$ cat src/rtl/load_store_unit.sv
// rtl/load_store_unit.sv - RISC-V memory-access stage: one load/store per request, variable-latency memory
// Checks alignment and legality up front, then holds a single memory access until mem_ready or timeout.
module load_store_unit #(
   parameter int n       = 32,
   parameter int TIMEOUT = 255
) (
   input  logic         clk,
   input  logic         rst_n,
   input  logic         req_valid,
   input  logic         req_load,
   input  logic         req_store,
   input  logic [2:0]   funct3,
   input  logic [n-1:0] addr,
   input  logic [n-1:0] store_data,
   output logic         stall,
   output logic         done,
   output logic [n-1:0] load_data,
   output logic         fault,
   output logic [1:0]   fault_cause,
   output logic         mem_req,
   output logic         mem_we,
   output logic [n-1:0] mem_addr,
   output logic [3:0]   mem_be,
   output logic [n-1:0] mem_wdata,
   input  logic         mem_ready,
   input  logic [n-1:0] mem_rdata
);

   typedef enum logic [1:0] {ST_IDLE, ST_ACCESS, ST_DONE, ST_FAULT} state_t;

   localparam logic [7:0] TO = 8'(TIMEOUT);

   state_t       state, state_nxt;
   logic [7:0]   cnt;
   logic [7:0]   cnt_inc;
   logic [2:0]   f3_q;
   logic [1:0]   lane_q;
   logic [1:0]   cause_nxt;
   logic         issue;
   logic         active;
   logic         illegal;
   logic         misaligned;
   logic [3:0]   be_c;
   logic [n-1:0] wdata_c;
   logic [n-1:0] rsh;
   logic [15:0]  half;
   logic [n-1:0] fmt;

   assign active  = req_valid & (req_load | req_store);
   assign cnt_inc = cnt + 8'd1;

   // Stores only allow B/H/W; loads additionally allow BU/HU.
   assign illegal = (req_load & req_store) |
                    (req_store ? (funct3[2] | (funct3[1:0] == 2'b11))
                               : ((funct3[1:0] == 2'b11) | (funct3 == 3'b110)));
   assign misaligned = ((funct3[1:0] == 2'b01) & addr[0]) |
                       ((funct3[1:0] == 2'b10) & (addr[1:0] != 2'b00));

   always_comb begin
      be_c    = 4'b1111;
      wdata_c = store_data;
      case (funct3[1:0])
         2'b00: begin
            be_c    = 4'b0001 << addr[1:0];
            wdata_c = {4{store_data[7:0]}};
         end
         2'b01: begin
            be_c    = 4'b0011 << {addr[1], 1'b0};
            wdata_c = {2{store_data[15:0]}};
         end
         default: ;
      endcase
   end

   always_comb begin
      rsh  = mem_rdata >> {lane_q, 3'b000};
      half = lane_q[1] ? mem_rdata[n-1:n/2] : mem_rdata[n/2-1:0];
      case (f3_q)
         3'b000:  fmt = {{(n-8){rsh[7]}}, rsh[7:0]};
         3'b001:  fmt = {{(n-16){half[15]}}, half};
         3'b100:  fmt = {{(n-8){1'b0}}, rsh[7:0]};
         3'b101:  fmt = {{(n-16){1'b0}}, half};
         default: fmt = mem_rdata;
      endcase
   end

   always_ff @(posedge clk or negedge rst_n) begin
      if (!rst_n) state <= ST_IDLE;
      else        state <= state_nxt;
   end

   always_comb begin
      state_nxt = state;
      cause_nxt = 2'b00;
      issue     = 1'b0;
      case (state)
         ST_IDLE: begin
            if (active) begin
               if (illegal) begin
                  state_nxt = ST_FAULT;
                  cause_nxt = 2'b10;
               end else if (misaligned) begin
                  state_nxt = ST_FAULT;
                  cause_nxt = 2'b01;
               end else begin
                  state_nxt = ST_ACCESS;
                  issue     = 1'b1;
               end
            end
         end
         ST_ACCESS: begin
            // A response on the last permitted cycle still wins over the timeout.
            if (mem_ready) begin
               state_nxt = ST_DONE;
            end else if (cnt_inc == TO) begin
               state_nxt = ST_FAULT;
               cause_nxt = 2'b11;
            end
         end
         default: state_nxt = ST_IDLE;
      endcase
   end

   assign stall = ((state == ST_IDLE) & active) | (state == ST_ACCESS);

   always_ff @(posedge clk or negedge rst_n) begin
      if (!rst_n) begin
         done        <= 1'b0;
         load_data   <= '0;
         fault       <= 1'b0;
         fault_cause <= 2'b00;
         mem_req     <= 1'b0;
         mem_we      <= 1'b0;
         mem_addr    <= '0;
         mem_be      <= 4'b0000;
         mem_wdata   <= '0;
         cnt         <= 8'd0;
         f3_q        <= 3'b000;
         lane_q      <= 2'b00;
      end else begin
         done        <= (state == ST_ACCESS) & mem_ready;
         fault       <= (state_nxt == ST_FAULT);
         fault_cause <= cause_nxt;
         if (issue) begin
            mem_req   <= 1'b1;
            mem_we    <= req_store;
            mem_addr  <= {addr[n-1:2], 2'b00};
            mem_be    <= be_c;
            mem_wdata <= wdata_c;
            f3_q      <= funct3;
            lane_q    <= addr[1:0];
            cnt       <= 8'd0;
         end else if (state == ST_ACCESS) begin
            cnt <= cnt_inc;
            if (state_nxt != ST_ACCESS) mem_req <= 1'b0;
            if (mem_ready) load_data <= mem_we ? '0 : fmt;
         end
      end
   end

endmodule

$ cat config.mk
export PLATFORM = asap7
export DESIGN_NAME = load_store_unit
export DESIGN_NICKNAME = d
export VERILOG_FILES = /design/src/rtl/load_store_unit.sv
export SDC_FILE = /design/constraint.sdc
export NUM_CORES = 1
export LEC_CHECK = 0
export BUFFER_PORTS_ARGS = -buffer_cell BUFx4_ASAP7_75t_R
export CAP_MARGIN = 30
export CORE_ASPECT_RATIO = 0.5
export CORE_MARGIN = 1
export CORE_UTILIZATION = 55
export CORNER = BC
export DETAILED_ROUTE_END_ITERATION = 8
export GPL_TIMING_DRIVEN = 0
export PLACE_DENSITY = 0.88
export SLEW_MARGIN = 20
export SYNTH_ARGS = -nofsm -noshare
export SYNTH_HDL_FRONTEND = slang
export SYNTH_SLANG_ARGS = --single-unit
$ cat constraint.sdc
# times in ps, capacitances in fF
create_clock -name clk -period 310 [get_ports clk]
set_input_delay 31 -clock clk [delete_from_list [all_inputs] [get_ports clk]]
set_output_delay 31 -clock clk [all_outputs]
set_load 1 [all_outputs]
==> metrics.txt, run 1 <==
# TYPE chip_impl_metric gauge
chip_impl_info{name="worst_setup_path_startpoint",value="state[0]$_DFF_PN0_"} 1
chip_impl_metric{name="first_iter_violations",unit=""} 148
chip_impl_metric{name="slew_violations",unit=""} 0
chip_impl_info{name="worstSetupEndpoint",value="stall"} 1
chip_impl_metric{name="layout-drive-gt1-share",unit="%"} 45.5
chip_impl_metric{name="count_of_input_and_output_buffers",unit=""} 208
chip_impl_metric{name="drt-m2-wl",unit="um"} 768
chip_impl_metric{name="finalSetupViolCount",unit=""} 0
chip_impl_metric{name="worstSkewPairLatency",unit="ps"} 61
chip_impl_metric{name="wirelength",unit="um"} 2460
chip_impl_metric{name="syn_inst",unit=""} 672
chip_impl_metric{name="synthesis.area",unit="um^2"} 94.3
chip_impl_metric{name="setup_total_negative_slack",unit="ps"} 0
chip_impl_metric{name="synth_top_area_share",unit="%"} 47.8
chip_impl_metric{name="timing.final.crit_share",unit="%"} 77.9
chip_impl_metric{name="remaining_global_route_overflow",unit=""} 0
chip_impl_metric{name="final-seq-area",unit="um^2"} 45.1
chip_impl_metric{name="wire_per_inst",unit="um"} 2.11
chip_impl_metric{name="synthDistinctLibCells",unit=""} 31
chip_impl_metric{name="reg2reg_slack",unit="ps"} 85
chip_impl_metric{name="fmax",unit="GHz"} 4.14
chip_impl_metric{name="total_via_count_in_the_routed_design",unit=""} 7956
chip_impl_metric{name="m3_wirelength",unit="um"} 1200
chip_impl_info{name="timing_worst_setup_path_type",value="reg -> out"} 1
chip_impl_metric{name="yosys_warnings",unit=""} 1
chip_impl_info{name="element_type_at_the_critical_path_start",value="flop"} 1
chip_impl_info{name="capture_point_of_the_worst_reg_to_reg_path",value="mem_wdata[22]$_DFFE_PN0P_"} 1
chip_impl_metric{name="skew",unit="ps"} 3.90
chip_impl_metric{name="grt_pass1_vias",unit=""} 7612
chip_impl_metric{name="hold_buffers",unit=""} 46
chip_impl_info{name="synth_most_common_cell",value="INVx1"} 1
chip_impl_metric{name="area_occupied_by_multi_input_gates",unit="um^2"} 39.3
chip_impl_info{name="netlist.top_cell.by_area",value="DFFASRHQNx1"} 1
chip_impl_metric{name="total_leakage_power",unit="uW"} 0.0723
chip_impl_metric{name="yosys_register_bits",unit=""} 119
chip_impl_metric{name="cell_count_post_placement",unit=""} 1065
chip_impl_metric{name="peak_supply_drop",unit="mV"} 7.06
chip_impl_metric{name="worst_slew_margin_rel",unit="%"} 58.7
chip_impl_metric{name="initial_core_util",unit="%"} 57.3
chip_impl_metric{name="cts.reportedPaths.clkPinSlew",unit="ps"} 11
chip_impl_metric{name="worstMarginPinSlew",unit="ps"} 132
chip_impl_metric{name="antenna_cells",unit=""} 0
chip_impl_metric{name="grt_first_pass_wirelength",unit="um"} 3820
chip_impl_info{name="netlist_top_cells_area",value="DFFASRHQNx1, AO21x1, INVx1"} 1
chip_impl_info{name="hold_path.class",value="in -> reg"} 1
chip_impl_metric{name="clock_tree.buffer_depth",unit=""} 2
chip_impl_metric{name="cp_data_required_time",unit="ps"} 279
chip_impl_metric{name="cts_post_setup_buffers_inserted",unit=""} 0
chip_impl_info{name="reg2reg_from",value="state[0]$_DFF_PN0_"} 1
chip_impl_metric{name="drv_cap",unit=""} 0
chip_impl_info{name="status",value="complete, no violations"} 1
chip_impl_metric{name="drt_drc_violations_left",unit=""} 0
chip_impl_metric{name="routed_via_density",unit=""} 6.85
chip_impl_metric{name="die_width",unit="um"} 20.5
chip_impl_metric{name="power.density_cell_area",unit="nW/um^2"} 24900
chip_impl_metric{name="finalWorstPathRequiredPeriod",unit="ps"} 241
chip_impl_metric{name="die_height",unit="um"} 11.3
chip_impl_metric{name="dp_hpwl",unit="um"} 1800
chip_impl_metric{name="asyncSetResetFlopFracSynth",unit="%"} 100
chip_impl_metric{name="critical_path_peak_fanout",unit=""} 6
chip_impl_metric{name="cts_buffer_count",unit=""} 17
chip_impl_metric{name="floorplan.die_area",unit="um^2"} 231
chip_impl_info{name="yosys-top-cells-count",value="INVx1, DFFASRHQNx1, AO21x1"} 1
chip_impl_metric{name="detail-route-antenna-nets",unit=""} 0
chip_impl_metric{name="grtUsageTotal",unit="%"} 13.2
chip_impl_metric{name="final-hold-violation-count",unit=""} 0
chip_impl_metric{name="ios",unit=""} 212
chip_impl_metric{name="placement_rows",unit=""} 33
chip_impl_metric{name="cts_num_sinks",unit=""} 119
chip_impl_metric{name="h-tree-depth",unit=""} 4
chip_impl_info{name="synth_flop_cell",value="DFFASRHQNx1"} 1
chip_impl_metric{name="core_area",unit="um^2"} 165
chip_impl_metric{name="final_cells",unit=""} 1162
chip_impl_metric{name="timing.critical_path.arrival",unit="ps"} 210
chip_impl_metric{name="grt_max_degree",unit=""} 120
chip_impl_metric{name="post_cts_resize_count",unit=""} 0
chip_impl_info{name="cts.root.buffer_cell",value="BUFx4"} 1
chip_impl_metric{name="place.gp.congestion",unit=""} 0.584
chip_impl_metric{name="nNetsFinal",unit=""} 1189
chip_impl_metric{name="syn_to_final_growth",unit="%"} 41.4
chip_impl_metric{name="rr_worst_depth",unit=""} 6
chip_impl_info{name="tritoncts",value="built"} 1
chip_impl_metric{name="syn_area_per_cell",unit="um^2"} 0.140
chip_impl_metric{name="num-fill-cells",unit=""} 723
chip_impl_metric{name="synth-seq-area-share",unit="%"} 47.8
chip_impl_info{name="endpoint_kind",value="primary output"} 1
chip_impl_info{name="setup_repair_after_global_routing_missed_its_margin",value="false"} 1
chip_impl_metric{name="route.m4.wl",unit="um"} 369
chip_impl_metric{name="first_pass_iters",unit=""} 3
[through the flow]
step	utilization [%]	cell area [um^2]	total power, uW	worst slack [ps]	hold WS, ps
after global routing	81.0	133	3430	60.1	0.0178
final	81.0	133	3330	68.6	2.34
after CTS	79.9	131	3320	68.8	0.370
after global placement	74.5	123	2580	91.8	38.5
after detailed placement	74.5	123	2610	92.0	38.6
after floorplan	-	99.5	1970	109	14.1
[cell usage in the layout (no fill, tap or decap), drive strengths merged, types with 2 or more instances in the layout]
cell type  count
OR4            4
OR2           13
TIEHI        119
XOR2           2
DFFASRHQN    119
AOI221        24
NAND2         59
BUF          344
TIELO          2
AND2          57
OAI21          2
OA21          54
AOI21         23
OAI22          2
AO21          77
AO22           7
NOR2           4
OR3           19
AND3           7
INV          132
OA211         21
[power breakdown]
group / leakage (uW) / switching, uW / internal, uW
Sequential: 0.0138 / 152 / 970
Combinational: 0.0535 / 642 / 864
Clock: 0.00496 / 246 / 452
[cells by family (layout without fill, tap and decap cells)]
group	Yosys count	after routing	synth area share [%]
XOR/XNOR	3	3	0.526
AND/OR/NAND/NOR	166	166	15.8
AO/OA/AOI/OAI	211	211	25.3
buffers and inverters	171	476	10.4
flip-flops	119	119	47.8
other	2	121	0.0928
[cell type report]
type / instances / area share, %
multi-input cells: 380 / 29.4
tie cells: 121 / 3.97
inverters: 127 / 4.19
flip-flops and latches: 119 / 33.8
well taps: 66 / 1.44
clock inverters: 5 / 0.284
plain buffers: 44 / 3.18
repair buffers: 274 / 19.9
clock buffers: 26 / 3.76
[metal layers]
layer,part of all wire [%],track usage [%],vias up
M1,-,-,2882
M2,31,28.0,4198
M3,49,27.3,733
M4,15,5.01,143
M5,4.9,4.29,0
M6,0,0,0
M7,0,0,-
[worst max-delay path, stage by stage, from the launching register on]
cell	delay [ps]
DFFASRHQNx1	53
OA211x2	38
NAND2x1	23
NAND2x1	13
BUFx4	21
[registers in the layout (all words and copies together), names as in the netlist, 2 cells and up]
register     cells
cnt              8
lane_q           2
mem_addr        30
state            2
mem_wdata       32
fault_cause      2
load_data       32
mem_be           4
f3_q             3
[how the worst min path moves through the flow]
stage                                  start                         to  slack [ps]  depth (start not counted)
floorplan                              rst_n         cnt[0]$_DFFE_PN0P_          14                          0
global placement    load_data[7]$_DFFE_PN0P_   load_data[7]$_DFFE_PN0P_          38                          1
detailed placement  load_data[7]$_DFFE_PN0P_   load_data[7]$_DFFE_PN0P_          39                          1
CTS                           store_data[27]  mem_wdata[27]$_DFFE_PN0P_         0.4                          4
global route                  store_data[18]  mem_wdata[18]$_DFFE_PN0P_        0.02                          4
finish                             funct3[2]        f3_q[2]$_DFFE_PN0P_           2                          3
Note: power is estimated with default switching activity, not from simulation.
==> inputs of run 2 (changes only) <==
--- a/config.mk
+++ b/config.mk
@@ -9,11 +9,11 @@
 export CAP_MARGIN = 30
 export CORE_ASPECT_RATIO = 0.5
 export CORE_MARGIN = 1
-export CORE_UTILIZATION = 55
+export CORE_UTILIZATION = 54
 export CORNER = BC
 export DETAILED_ROUTE_END_ITERATION = 8
 export GPL_TIMING_DRIVEN = 0
-export PLACE_DENSITY = 0.88
+export PLACE_DENSITY = 0.87
 export SLEW_MARGIN = 20
 export SYNTH_ARGS = -nofsm -noshare
 export SYNTH_HDL_FRONTEND = slang
==> constraint.sdc (replaced) <==
# times in ps, capacitances in fF
create_clock -name clk -period 250 [get_ports clk]
set_input_delay 25 -clock clk [delete_from_list [all_inputs] [get_ports clk]]
set_output_delay 25 -clock clk [all_outputs]
set_load 1 [all_outputs]
==> metrics.txt, run 2 (same netlist as run 1, synthesis figures left out) <==
# TYPE chip_impl_metric gauge
chip_impl_info{name="status",value="complete, no violations"} 1
chip_impl_metric{name="dp_hpwl",unit="um"} 1790
chip_impl_info{name="hold_path.class",value="in -> reg"} 1
chip_impl_metric{name="placement_rows",unit=""} 34
chip_impl_metric{name="core_area",unit="um^2"} 171
chip_impl_info{name="tritoncts",value="built"} 1
chip_impl_info{name="layout_commonest_cell",value="BUFx4"} 1
chip_impl_metric{name="power.density_cell_area",unit="nW/um^2"} 30300
chip_impl_metric{name="drv_cap",unit=""} 0
chip_impl_metric{name="total_leakage_power",unit="uW"} 0.0740
chip_impl_info{name="endpoint_kind",value="flop"} 1
chip_impl_metric{name="timing.critical_path.arrival",unit="ps"} 288
chip_impl_metric{name="power_frac_comb",unit="%"} 45.6
chip_impl_metric{name="fmax",unit="GHz"} 4.16
chip_impl_metric{name="portion_of_total_power_attributed_to_the_clock_network",unit="%"} 20.7
chip_impl_metric{name="first_pass_iters",unit=""} 4
chip_impl_metric{name="slew_violations",unit=""} 0
chip_impl_info{name="timing_worst_setup_path_type",value="reg -> reg"} 1
chip_impl_metric{name="finalWorstPathRequiredPeriod",unit="ps"} 240
chip_impl_metric{name="seq_power_share",unit="%"} 33.7
chip_impl_metric{name="fin_ws",unit="ps"} 9.76
chip_impl_metric{name="initial_core_util",unit="%"} 55.1
chip_impl_info{name="mostFrequentLayoutCells",value="BUFx4, BUFx2, INVx1, DFFASRHQNx1, TIEHIx1"} 1
chip_impl_metric{name="antenna_cells",unit=""} 0
chip_impl_metric{name="net_switching",unit="uW"} 1320
chip_impl_metric{name="grt_pass1_vias",unit=""} 7826
chip_impl_metric{name="cts_num_sinks",unit=""} 119
chip_impl_metric{name="finalSetupViolCount",unit=""} 0
chip_impl_metric{name="grtUsageTotal",unit="%"} 13.3
chip_impl_metric{name="h-tree-depth",unit=""} 4
chip_impl_metric{name="die_width",unit="um"} 20.7
chip_impl_metric{name="layout-drive-gt1-share",unit="%"} 47.5
chip_impl_metric{name="cts.reportedPaths.clkPinSlew",unit="ps"} 13
chip_impl_info{name="setup_repair_after_global_routing_missed_its_margin",value="false"} 1
chip_impl_metric{name="cts_buffer_count",unit=""} 17
chip_impl_metric{name="place.gp.congestion",unit=""} 0.578
chip_impl_metric{name="remaining_global_route_overflow",unit=""} 0
chip_impl_metric{name="clock_tree.buffer_depth",unit=""} 2
chip_impl_metric{name="routed_via_density",unit=""} 6.81
chip_impl_metric{name="ios",unit=""} 212
chip_impl_metric{name="grt_max_degree",unit=""} 120
chip_impl_metric{name="reg2reg_slack",unit="ps"} 10
chip_impl_metric{name="drt_drc_violations_left",unit=""} 0
chip_impl_metric{name="power_report.internal_total",unit="uW"} 2810
chip_impl_metric{name="detail-route-antenna-nets",unit=""} 0
chip_impl_metric{name="critical_path_peak_fanout",unit=""} 10
chip_impl_metric{name="syn_to_final_growth",unit="%"} 44.5
chip_impl_metric{name="first_iter_violations",unit=""} 186
chip_impl_metric{name="cp_data_required_time",unit="ps"} 298
chip_impl_metric{name="count_of_input_and_output_buffers",unit=""} 208
chip_impl_metric{name="dpl_worst_slack",unit="ps"} 29.9
chip_impl_metric{name="worstMarginPinSlew",unit="ps"} 102
chip_impl_metric{name="peak_supply_drop",unit="mV"} 8.82
chip_impl_info{name="cts.root.buffer_cell",value="BUFx4"} 1
chip_impl_metric{name="timing.final.crit_share",unit="%"} 96.1
chip_impl_metric{name="skew",unit="ps"} 3.71
chip_impl_metric{name="worst_slew_margin_rel",unit="%"} 68.0
chip_impl_metric{name="worstSkewPairLatency",unit="ps"} 62
chip_impl_metric{name="nNetsFinal",unit=""} 1229
chip_impl_metric{name="wire_per_inst",unit="um"} 2.13
chip_impl_metric{name="worst_hold_slack",unit="ps"} 1.64
chip_impl_info{name="element_type_at_the_critical_path_start",value="flop"} 1
chip_impl_info{name="reg.largest.list",value="load_data: 32 flops, mem_wdata: 32 flops, mem_addr: 30 flops"} 1
chip_impl_metric{name="final-hold-violation-count",unit=""} 0
chip_impl_metric{name="wirelength",unit="um"} 2560
chip_impl_metric{name="grt_first_pass_wirelength",unit="um"} 3920
chip_impl_metric{name="total_via_count_in_the_routed_design",unit=""} 8201
chip_impl_metric{name="die_height",unit="um"} 11.3
chip_impl_metric{name="cts_post_setup_buffers_inserted",unit=""} 0
chip_impl_metric{name="floorplan.die_area",unit="um^2"} 235
chip_impl_metric{name="netSwitchingFraction",unit="%"} 32.0
chip_impl_metric{name="setup_total_negative_slack",unit="ps"} 0
[run 2: metrics by stage]
step,total power [uW],util (%),cells,instance area [um^2]
2_1_floorplan,2440,-,791,99.5
3_3_place_gp,3200,71.7,1067,123
3_5_place_dp,3230,71.7,1067,123
4_1_cts,4110,79.1,1199,135
5_1_grt,4250,79.7,1205,136
6_report,4130,79.7,1205,136
[run 2: cell type report]
class / count / area (um^2)
flip-flops and latches: 119 / 45.1
multi-input cells: 380 / 39.3
fillers: 765 / 34.8
repair buffers: 314 / 29.5
inverters: 127 / 5.58
tie cells: 121 / 5.29
clock buffers: 23 / 4.55
plain buffers: 44 / 4.24
well taps: 68 / 1.98
clock inverters: 9 / 0.744
[run 2: layer usage]
layer	vias to the layer above	routed length, um	global-route usage [%]
M5	2	140	4.43
M2	4315	824	27.8
M1	2964	-	-
M4	158	320	4.42
M6	0	0	0
M3	762	1280	28.6
M7	-	0	0
[run 2: critical path, stage by stage (launching register included)]
cell	delay, ps
DFFASRHQNx1	54
OA211x2	39
NAND2x1	23
NOR3x2	25
BUFx3	27
OA211x2	29
BUFx2	15
AOI21x1	9
[run 2: final timing paths]
| kind | from | to | cells after the start |
|---|---|---|---|
| max | state[0]$_DFF_PN0_ | mem_wdata[22]$_DFFE_PN0P_ | 7 |
| min | mem_ready | fault_cause[0]$_DFF_PN0_ | 4 |
| max reg2reg | state[0]$_DFF_PN0_ | mem_wdata[22]$_DFFE_PN0P_ | 7 |
| min reg2reg | load_data[7]$_DFFE_PN0P_ | load_data[7]$_DFFE_PN0P_ | 1 |
| max in group asynchronous | rst_n | mem_wdata[10]$_DFFE_PN0P_ | 5 |
| min in group asynchronous | rst_n | load_data[16]$_DFFE_PN0P_ | 4 |
[run 2: repair_timing]
item / in CTS / in global routing
hold buffers: 100 / 4
endpoints found under the hold margin: 87 / 20
resized for setup: 0 / 0
[run 2: power by group through the flow]
| stage | sequential (uW) | clock, uW | combinational, uW |
|---|---|---|---|
| CTS | 1390 | 854 | 1870 |
| detailed placement | 1400 | 0 | 1830 |
| finish | 1390 | 855 | 1890 |
| floorplan | 1370 | 0 | 1070 |
| global route | 1410 | 880 | 1960 |
| global placement | 1400 | 0 | 1810 |
==> inputs of run 3 (changes only) <==
==> constraint.sdc (replaced) <==
# times in ps, capacitances in fF
create_clock -name clk -period 245 [get_ports clk]
set_input_delay 24.5 -clock clk [delete_from_list [all_inputs] [get_ports clk]]
set_output_delay 24.5 -clock clk [all_outputs]
set_load 1 [all_outputs]
==> metrics.txt, run 3 (same netlist as run 1, synthesis figures left out) <==
# TYPE chip_impl_metric gauge
chip_impl_metric{name="nNetsFinal",unit=""} 1234
chip_impl_metric{name="total_via_count_in_the_routed_design",unit=""} 8200
chip_impl_metric{name="fmax",unit="GHz"} 4.38
chip_impl_metric{name="syn_to_final_growth",unit="%"} 44.9
chip_impl_metric{name="floorplan.die_area",unit="um^2"} 235
chip_impl_metric{name="timing.critical_path.arrival",unit="ps"} 275
chip_impl_metric{name="remaining_global_route_overflow",unit=""} 0
chip_impl_metric{name="timing.final.crit_share",unit="%"} 93.2
chip_impl_info{name="path_common_cell",value="OA211x2"} 1
chip_impl_metric{name="reg2reg_slack",unit="ps"} 17
chip_impl_metric{name="area_occupied_by_multi_input_gates",unit="um^2"} 39.3
chip_impl_metric{name="setup_total_negative_slack",unit="ps"} 0
chip_impl_info{name="setup_repair_after_global_routing_missed_its_margin",value="false"} 1
chip_impl_metric{name="dpl_worst_slack",unit="ps"} 24.9
chip_impl_metric{name="drt_drc_violations_left",unit=""} 0
chip_impl_info{name="element_type_at_the_critical_path_start",value="flop"} 1
chip_impl_metric{name="first_iter_violations",unit=""} 214
chip_impl_metric{name="worst_slew_margin_rel",unit="%"} 71.9
chip_impl_metric{name="finalWorstPathRequiredPeriod",unit="ps"} 228
chip_impl_metric{name="peak_supply_drop",unit="mV"} 8.98
chip_impl_info{name="mostFrequentLayoutCells",value="BUFx4, BUFx2, INVx1, DFFASRHQNx1, TIEHIx1"} 1
chip_impl_metric{name="wire_per_inst",unit="um"} 2.11
chip_impl_metric{name="initial_core_util",unit="%"} 55.1
chip_impl_metric{name="core_area",unit="um^2"} 171
chip_impl_metric{name="cts.reportedPaths.clkPinSlew",unit="ps"} 12
chip_impl_info{name="capture_point_of_the_worst_reg_to_reg_path",value="mem_wdata[22]$_DFFE_PN0P_"} 1
chip_impl_metric{name="fin_ws",unit="ps"} 16.8
chip_impl_metric{name="grt_max_degree",unit=""} 120
chip_impl_metric{name="die_width",unit="um"} 20.7
chip_impl_metric{name="finalSetupViolCount",unit=""} 0
chip_impl_metric{name="power.density_cell_area",unit="nW/um^2"} 30900
chip_impl_metric{name="count_of_input_and_output_buffers",unit=""} 208
chip_impl_metric{name="layout-drive-gt1-share",unit="%"} 47.7
chip_impl_metric{name="h-tree-depth",unit=""} 4
chip_impl_metric{name="ios",unit=""} 212
chip_impl_metric{name="post_cts_resize_count",unit=""} 0
chip_impl_metric{name="antenna_cells",unit=""} 0
chip_impl_info{name="cts.root.buffer_cell",value="BUFx4"} 1
chip_impl_metric{name="critical_path_peak_fanout",unit=""} 10
chip_impl_metric{name="placement_rows",unit=""} 34
chip_impl_metric{name="detail-route-antenna-nets",unit=""} 0
chip_impl_metric{name="dp_hpwl",unit="um"} 1790
chip_impl_info{name="reg2reg_from",value="state[0]$_DFF_PN0_"} 1
chip_impl_info{name="endpoint_kind",value="flop"} 1
chip_impl_info{name="cp_cell_sequence",value="OA211x2 -> NAND2x1 -> NOR3x2 -> BUFx3 -> OA211x2 -> BUFx2 -> AOI21x1"} 1
chip_impl_metric{name="clock_tree.buffer_depth",unit=""} 2
chip_impl_metric{name="critical-path-max-stage-delay",unit="ps"} 47
chip_impl_info{name="reg.largest.list",value="load_data: 32 flops, mem_wdata: 32 flops, mem_addr: 30 flops"} 1
chip_impl_metric{name="worstSkewPairLatency",unit="ps"} 61
chip_impl_metric{name="wirelength",unit="um"} 2560
chip_impl_info{name="tritoncts",value="built"} 1
chip_impl_metric{name="final-seq-area",unit="um^2"} 45.1
chip_impl_info{name="layout_commonest_cell",value="BUFx4"} 1
chip_impl_metric{name="grt_first_pass_wirelength",unit="um"} 3930
chip_impl_metric{name="cts_num_sinks",unit=""} 119
chip_impl_metric{name="rr_worst_depth",unit=""} 7
chip_impl_metric{name="cts_buffer_count",unit=""} 17
chip_impl_metric{name="first_pass_iters",unit=""} 4
chip_impl_info{name="cp_top_family",value="compound AO/OA/AOI/OAI gates"} 1
chip_impl_metric{name="place.gp.congestion",unit=""} 0.578
chip_impl_metric{name="die_height",unit="um"} 11.3
chip_impl_metric{name="grt_pass1_vias",unit=""} 7834
chip_impl_metric{name="drt-m2-wl",unit="um"} 821
chip_impl_info{name="worst_path_slowest_cell",value="DFFASRHQNx1"} 1
chip_impl_metric{name="cp_data_required_time",unit="ps"} 291
chip_impl_metric{name="total_leakage_power",unit="uW"} 0.0743
chip_impl_metric{name="num-fill-cells",unit=""} 762
chip_impl_metric{name="route.m4.wl",unit="um"} 319
chip_impl_metric{name="grtUsageTotal",unit="%"} 13.3
chip_impl_info{name="status",value="complete, no violations"} 1
chip_impl_metric{name="path_buf_inv",unit=""} 2
chip_impl_metric{name="routed_via_density",unit=""} 6.78
chip_impl_metric{name="worstMarginPinSlew",unit="ps"} 89.9
chip_impl_metric{name="skew",unit="ps"} 3.25
chip_impl_metric{name="m3_wirelength",unit="um"} 1280
chip_impl_metric{name="drv_cap",unit=""} 0
chip_impl_info{name="timing_worst_setup_path_type",value="reg -> reg"} 1
chip_impl_info{name="hold_path.class",value="in -> async"} 1
chip_impl_metric{name="slew_violations",unit=""} 0
chip_impl_metric{name="final-hold-violation-count",unit=""} 0
==> run 3: timing repair <==
item                                    CTS  global route
endpoints found under the hold margin    87            23
hold buffers                            103             4
setup buffers                             0             2
endpoints found under the setup margin    0             3
==> run 3: per-stage QoR <==
stage / hold WS [ps] / util (%) / power, uW / cells / area, um^2
after floorplan: 7.60 / - / 2490 / 791 / 99.5
after detailed placement: 39.0 / 71.7 / 3290 / 1067 / 123
after CTS: 0.100 / 79.2 / 4200 / 1202 / 136
after global routing: 0.117 / 79.9 / 4340 / 1210 / 137
final: 1.41 / 79.9 / 4220 / 1210 / 137
after global placement: 38.4 / 71.7 / 3270 / 1067 / 123
==> run 3: final cells by class <==
cell class | count | area share, %
inverter | 127 | 4.09
multi-input combinational | 380 | 28.7
clock inverter | 9 | 0.544
tie | 121 | 3.87
sequential | 119 | 33.0
tap | 68 | 1.45
buffer | 44 | 3.11
timing repair buffer | 319 | 21.8
clock buffer | 23 | 3.33
==> run 3: how the worst max path moves through the flow <==
stage	from	end	slack (ps)	cells past startpoint
finish	state[0]$_DFF_PN0_	mem_wdata[22]$_DFFE_PN0P_	17	7
global route	state[0]$_DFF_PN0_	mem_wdata[22]$_DFFE_PN0P_	9	7
detailed placement	state[0]$_DFF_PN0_	mem_wdata[22]$_DFFE_PN0P_	25	6
floorplan	state[0]$_DFF_PN0_	mem_wdata[26]$_DFFE_PN0P_	44	6
CTS	state[0]$_DFF_PN0_	stall	7	4
global placement	state[0]$_DFF_PN0_	mem_wdata[22]$_DFFE_PN0P_	27	6
==> run 3: tightest hold or removal path: stages <==
cell,delay (ps)
BUFx2,10
BUFx2,11
BUFx4,18
BUFx16f,16
==> run 3: routing by layer <==
| layer | vias to the layer above | share of wire [%] | global-route usage, % |
|---|---|---|---|
| M7 | - | 0 | 0 |
| M6 | 0 | 0 | 0 |
| M5 | 2 | 5.2 | 4.43 |
| M4 | 155 | 12 | 4.42 |
| M3 | 735 | 50 | 28.6 |
| M2 | 4335 | 32 | 27.9 |
| M1 | 2973 | - | - |
==> run 3: report_power, final <==
group	internal, uW	switching (uW)
registers	1230	193
clock network	538	334
logic	1110	825
